### src/rtl/debug_pkg.sv
// Shared definitions for the ASCII debug protocol.
//   rsp_kind_t      : response kind passed from the register side to the encoder
//   CH_*            : ASCII framing characters
//   nibble_to_ascii : 4-bit value -> upper-case hex character
//   ascii_to_nibble : hex character (either case) -> {valid, nibble}, used by the parser
package debug_pkg;

   typedef enum logic [1:0] {
      RSP_READ = 2'd0,
      RSP_WACK = 2'd1,
      RSP_ERR  = 2'd2
   } rsp_kind_t;

   localparam logic [7:0] CH_NL     = 8'h0A;
   localparam logic [7:0] CH_PROMPT = 8'h3E;
   localparam logic [7:0] CH_EQ     = 8'h3D;
   localparam logic [7:0] CH_O      = 8'h4F;
   localparam logic [7:0] CH_K      = 8'h4B;
   localparam logic [7:0] CH_ERR    = 8'h3F;

   function automatic logic [7:0] nibble_to_ascii(input logic [3:0] nib);
      if (nib < 4'd10) return 8'h30 + {4'h0, nib};
      else             return 8'h37 + {4'h0, nib};
   endfunction

   // Bit 4 is the valid flag; bits 3:0 the decoded value (0 when invalid).
   function automatic logic [4:0] ascii_to_nibble(input logic [7:0] ch);
      logic [7:0] v;
      if (ch >= 8'h30 && ch <= 8'h39) begin
         v = ch - 8'h30;
         return {1'b1, v[3:0]};
      end else if (ch >= 8'h41 && ch <= 8'h46) begin
         v = ch - 8'h37;
         return {1'b1, v[3:0]};
      end else if (ch >= 8'h61 && ch <= 8'h66) begin
         v = ch - 8'h57;
         return {1'b1, v[3:0]};
      end
      return 5'h00;
   endfunction

endpackage

### src/rtl/response_encoder.sv
// response_encoder: serialises one decoded response per valid/ready handshake
// into ASCII characters for the UART transmitter.
//   clk, rst_n        clock, async active-low reset
//   rsp_valid/ready   request handshake (ready only in IDLE)
//   rsp_kind/addr/data response contents, latched on acceptance
//   tx_data_o/tx_start character and one-cycle load pulse to uart_tx
//   busy              uart_tx busy
//   frame_active      high from acceptance until the last character completes
//
// state | meaning
// IDLE  | waiting for a request, rsp_ready high
// LOAD  | register the character at idx into tx_data_o
// SEND  | pulse tx_start once busy is low
// ACK   | one cycle for uart_tx to raise busy
// WAIT  | wait for busy to fall, then next char or IDLE
module response_encoder
   import debug_pkg::*;
#(
   parameter int DATA_WIDTH    = 8,
   parameter int REG_ADDR_BITS = 8
) (
   input  logic                     clk,
   input  logic                     rst_n,
   input  logic                     rsp_valid,
   output logic                     rsp_ready,
   input  logic [1:0]               rsp_kind,
   input  logic [REG_ADDR_BITS-1:0] rsp_addr,
   input  logic [DATA_WIDTH-1:0]    rsp_data,
   output logic [7:0]               tx_data_o,
   output logic                     tx_start,
   input  logic                     busy,
   output logic                     frame_active
);

   localparam int AN        = REG_ADDR_BITS / 4;
   localparam int DN        = DATA_WIDTH / 4;
   localparam int FRAME_MAX = 3 + AN + DN;
   localparam int IDX_W     = $clog2(FRAME_MAX);

   localparam logic [IDX_W-1:0] LAST_READ = IDX_W'(FRAME_MAX - 1);
   localparam logic [IDX_W-1:0] LAST_WACK = IDX_W'(3);
   localparam logic [IDX_W-1:0] LAST_ERR  = IDX_W'(2);

   localparam logic [2:0] S_IDLE = 3'd0;
   localparam logic [2:0] S_LOAD = 3'd1;
   localparam logic [2:0] S_SEND = 3'd2;
   localparam logic [2:0] S_ACK  = 3'd3;
   localparam logic [2:0] S_WAIT = 3'd4;

   logic [2:0]               state_q;
   logic [IDX_W-1:0]         idx_q;
   rsp_kind_t                kind_q;
   logic [REG_ADDR_BITS-1:0] addr_q;
   logic [DATA_WIDTH-1:0]    data_q;
   logic [7:0]               tx_data_q;
   logic [IDX_W-1:0]         last_idx;
   logic [7:0]               char_cur;
   logic [REG_ADDR_BITS-1:0] addr_sh;
   logic [DATA_WIDTH-1:0]    data_sh;

   assign rsp_ready    = (state_q == S_IDLE);
   assign frame_active = (state_q != S_IDLE);
   assign tx_start     = (state_q == S_SEND) && !busy;
   assign tx_data_o    = tx_data_q;

   always_comb begin
      case (kind_q)
         RSP_READ: last_idx = LAST_READ;
         RSP_WACK: last_idx = LAST_WACK;
         default:  last_idx = LAST_ERR;
      endcase
   end

   // Character at idx_q; hex digits are picked by shifting the wanted nibble down to bit 0.
   always_comb begin
      char_cur = CH_NL;
      addr_sh  = '0;
      data_sh  = '0;
      if (idx_q == IDX_W'(0)) begin
         char_cur = CH_NL;
      end else if (idx_q == IDX_W'(1)) begin
         char_cur = CH_PROMPT;
      end else begin
         case (kind_q)
            RSP_READ: begin
               if (int'(idx_q) < 2 + AN) begin
                  addr_sh  = addr_q >> (4 * (AN + 1 - int'(idx_q)));
                  char_cur = nibble_to_ascii(addr_sh[3:0]);
               end else if (int'(idx_q) == 2 + AN) begin
                  char_cur = CH_EQ;
               end else begin
                  data_sh  = data_q >> (4 * (AN + DN + 2 - int'(idx_q)));
                  char_cur = nibble_to_ascii(data_sh[3:0]);
               end
            end
            RSP_WACK: char_cur = (idx_q == IDX_W'(2)) ? CH_O : CH_K;
            default:  char_cur = CH_ERR;
         endcase
      end
   end

   always_ff @(posedge clk or negedge rst_n) begin
      if (!rst_n) begin
         state_q   <= S_IDLE;
         idx_q     <= '0;
         kind_q    <= RSP_READ;
         addr_q    <= '0;
         data_q    <= '0;
         tx_data_q <= 8'h00;
      end else begin
         case (state_q)
            S_IDLE: begin
               if (rsp_valid) begin
                  kind_q  <= (rsp_kind == 2'd3) ? RSP_ERR : rsp_kind_t'(rsp_kind);
                  addr_q  <= rsp_addr;
                  data_q  <= rsp_data;
                  idx_q   <= '0;
                  state_q <= S_LOAD;
               end
            end
            S_LOAD: begin
               tx_data_q <= char_cur;
               state_q   <= S_SEND;
            end
            S_SEND: begin
               if (!busy) state_q <= S_ACK;
            end
            S_ACK: begin
               state_q <= S_WAIT;
            end
            S_WAIT: begin
               if (!busy) begin
                  if (idx_q == last_idx) begin
                     state_q <= S_IDLE;
                  end else begin
                     idx_q   <= idx_q + 1'b1;
                     state_q <= S_LOAD;
                  end
               end
            end
            default: state_q <= S_IDLE;
         endcase
      end
   end

endmodule

### config.mk
export PLATFORM = ihp-sg13g2
export DESIGN_NAME = response_encoder
export DESIGN_NICKNAME = d
export VERILOG_FILES = /design/src/rtl/debug_pkg.sv /design/src/rtl/response_encoder.sv
export SDC_FILE = /design/constraint.sdc
export NUM_CORES = 1
export LEC_CHECK = 0
export ABC_AREA = 1
export BUFFER_PORTS_ARGS = -buffer_cell sg13g2_buf_4
export CORE_ASPECT_RATIO = 0.75
export CORE_MARGIN = 30
export CORE_UTILIZATION = 30
export DETAILED_ROUTE_END_ITERATION = 12
export PLACE_DENSITY = 0.55
export SYNTH_ARGS = -nofsm -noshare
export SYNTH_HDL_FRONTEND = slang
export SYNTH_SLANG_ARGS = --single-unit
### constraint.sdc
create_clock -name clk -period 1.4 [get_ports clk]
set_input_delay 0.28 -clock clk [delete_from_list [all_inputs] [get_ports clk]]
set_output_delay 0.28 -clock clk [all_outputs]
set_load 0.05 [all_outputs]
==> qor.csv <==
stage,metric,value,unit
run_status,status,"complete, no violations",
routing,ant_nets,0,
timing,rsz0062_at_grt,no,
cts,clk_pin_slew,0.04,ns
timing,finalMaxSlewViolations,0,
yosys,ys_types,28,
floorplan,fp.coreArea,0.009540,sq mm
grt,grt_max_degree,9,
setup_path,crit_type,reg -> reg,
worst_hold_path,min_path_type,in -> reg,
place,port_buffers,31,
grt,grt_first_pass_wirelength,9007,microns
timing,relSlewSlack,90.60,%
finish,n_antenna_cell,0,
setup_path,cp-end-kind,flop,
timing,skew,0.004199,ns
yosys,syn-num-nets,215,
power_and_ir_drop,p_leak,0.3846,uW
cts,h-tree-depth,3,
yosys,synth.largest_area_cell,dfrbpq_1,
worst_hold_path,hold_start,rsp_addr[4],
place,dpl_worst_slack,0.08183,ns
routing,vias,1343,
place,gp_congestion,0.5029,
timing,fin_crit_sh,89.57,%
yosys,synth_top_area_share,49.09,%
routing,wl,5855,microns
power_and_ir_drop,p_comb_share,29.9,%
timing,clock.fmax,0.7975,GHz
cts,clockBufferDepth,2,
grt,overflow,0,
yosys,synth_area_leaders,"dfrbpq_1, mux2_1, nand2_1",
yosys,synth_area_per_cell,15.51,sq um
setup_path,critPathArrivalTime,1.37,ns
yosys,synth-seq-cells,30,
routing,drc,0,
timing,finalHoldViolCount,0,
timing,period_minus_slack,1.254,ns
setup_path,reg2reg_from,idx_q[1],
cts,numCtsBuffers,9,
floorplan,fp-row-count,22,
setup_path,critical_path_required,1.51,ns
floorplan,chipWidth,175.4,microns
timing,fanout_violations,0,
floorplan,tap_cells,0,
floorplan,ios,33,
job,cap_violations,0,
floorplan,die_h,146.5,microns
routing,wl_per_cell,23.51,microns
power_and_ir_drop,internal_power,2293,uW
floorplan,initial_core_util,31.38,%
routing,vias_per_cell,5.394,
setup_path,startpoint,idx_q[1],
power_and_ir_drop,p_sw_share,27.44,%
power_and_ir_drop,peakVddDrop,8.168,mV
cts,cts_sinks,30,
yosys,syn_inst,193,
grt,antenna_found_initial,0,
cts,cts_hold_buf,0,
yosys,netlist_area,0.002994,sq mm
setup_path,start_kind,flop,
finish,final_nets,271,
setup_path,critPathMaxFanout,6,
power_and_ir_drop,powerDensity,859.7,mW/mm^2
yosys,yosysWarnings,1,
power_and_ir_drop,switchingPower,867.3,uW
timing,finalSetupTns,0,ns
routing,drt-initial-drc-count,37,
timing,finalWorstSetupSlack,0.1460,ns
finish,area_growth_syn_to_layout,22.79,%
timing,finalSetupViolCount,0,
yosys,synth_flop_cell,dfrbpq_1,
power_and_ir_drop,clkPwrFrac,14.3,%
power_and_ir_drop,power_frac_seq,55.9,%
grt,grt_pass1_vias,1475,
cts,cts_root_buf,buf_4,
place,dp_hpwl,4719,microns
yosys,ys_seq_area_share,49.09,%
cts,cts_tree,built,
finish,drive_gt1_share,26.51,%
cts,clock_latency,0.23,ns
routing,drt_pre_antenna_iters,4,
grt,grtUsageTotal,3.242,%
floorplan,die_area,0.02569,sq mm
timing,tightest_slew,0.2358,ns
registers in the layout, indices dropped and copies added (netlist names):
register,count
kind_q,2
data_q,8
idx_q,3
state_q,3
addr_q,8
tx_data_o,6
routing by layer:
layer | track usage (%) | vias to the layer above | routed length (microns)
Metal1 | - | 761 | -
Metal2 | 6.670 | 574 | 2754
Metal3 | 6.304 | 8 | 3078
Metal4 | 0 | 0 | 22
Metal5 | 0 | - | 0
cell families (layout without fill, tap and decap cells):
group	Yosys count	count (layout)	synth area share (%)
muxes	14	14	8.485
DFF	30	30	49.09
xor gates and xnor gates	1	1	0.4849
and+or+nand+nor	75	75	21.70
buffers and inverters	40	96	9.273
other	1	1	0.2424
AOI/OAI and AO/OA	32	32	10.72
worst paths after layout:
kind                            cells after the start           end  slack, ns
worst min-delay path                                3     addr_q[4]       0.22
min in group asynchronous                           1      idx_q[1]       0.27
worst max register to register                     13  tx_data_o[2]       0.15
worst max-delay path                               13  tx_data_o[2]       0.15
max in group asynchronous                           2     addr_q[5]       0.83
worst min register to register                      2  tx_data_o[1]       0.29
final cells by class:
cell class	count	area [sq um]
Fill cell	622	5864
Sequential cell	30	1475
Multi-Input combinational cell	122	1243
Timing Repair Buffer	50	606.0
Inverter	35	203.2
Clock buffer	9	130.6
Clock inverter	2	10.89
Tie cell	1	7.258
layout by cell type (no fill, tap or decap), types with 3 or more instances in the layout:
master / count
mux2_1: 14
buf_1: 17
nand2b_1: 3
nor2_2: 6
nand3_1: 10
nor3_1: 5
a21oi_2: 3
a21oi_1: 10
buf_4: 40
dfrbpq_1: 27
nand2_1: 30
nand2_2: 8
dfrbpq_2: 3
inv_1: 34
a22oi_1: 3
nor2_1: 7
o21ai_1: 14
stage by stage:
| step | util [%] | total power [uW] | std cells | hold slack, ns | instance area (sq um) |
|---|---|---|---|---|---|
| floorplan | - | 2433 | 193 | 0.2791 | 2999 |
| global placement | 36.84 | 2745 | 236 | 0.2861 | 3514 |
| detailed placement | 36.84 | 2740 | 236 | 0.2838 | 3514 |
| CTS | 38.32 | 3196 | 247 | 0.2125 | 3656 |
| global route | 38.53 | 3348 | 249 | 0.2080 | 3676 |
| finish | 38.53 | 3160 | 249 | 0.2214 | 3676 |
worst max-delay path: stages, from the launching register on:
cell      delay, ns
dfrbpq_2       0.23
inv_4          0.04
nor2_2         0.11
nand3_1        0.15
nand2_2        0.06
nand2_2        0.07
nor2_2         0.08
nand2_1        0.09
a21oi_2        0.08
nand2_2        0.06
nand2_2        0.03
nand2_2        0.04
nand2_2        0.04
nand2_2        0.04
power groups by stage:
stage / logic [uW] / registers [uW] / clock network (uW)
after floorplan: 655 / 1780 / 0
after global placement: 961 / 1780 / 0
after detailed placement: 959 / 1780 / 0
after CTS: 962 / 1770 / 463
after global routing: 1050 / 1800 / 498
final: 943 / 1770 / 452
timing repair:
action                     in CTS  in global routing
resized for setup               0                  3
setup endpoints to repair       0                  1
setup buffers                   0                  2
Yosys cell counts, drive strengths merged (3+ instances only):
| cell type | instances |
|---|---|
| inv | 35 |
| a21oi | 13 |
| buf | 5 |
| mux2 | 14 |
| nand2 | 38 |
| nor2 | 13 |
| nand2b | 3 |
| a22oi | 3 |
| nor3 | 6 |
| o21ai | 14 |
| dfrbpq | 30 |
| nand3 | 10 |
No activity file was read; power rests on OpenSTA's default activity.
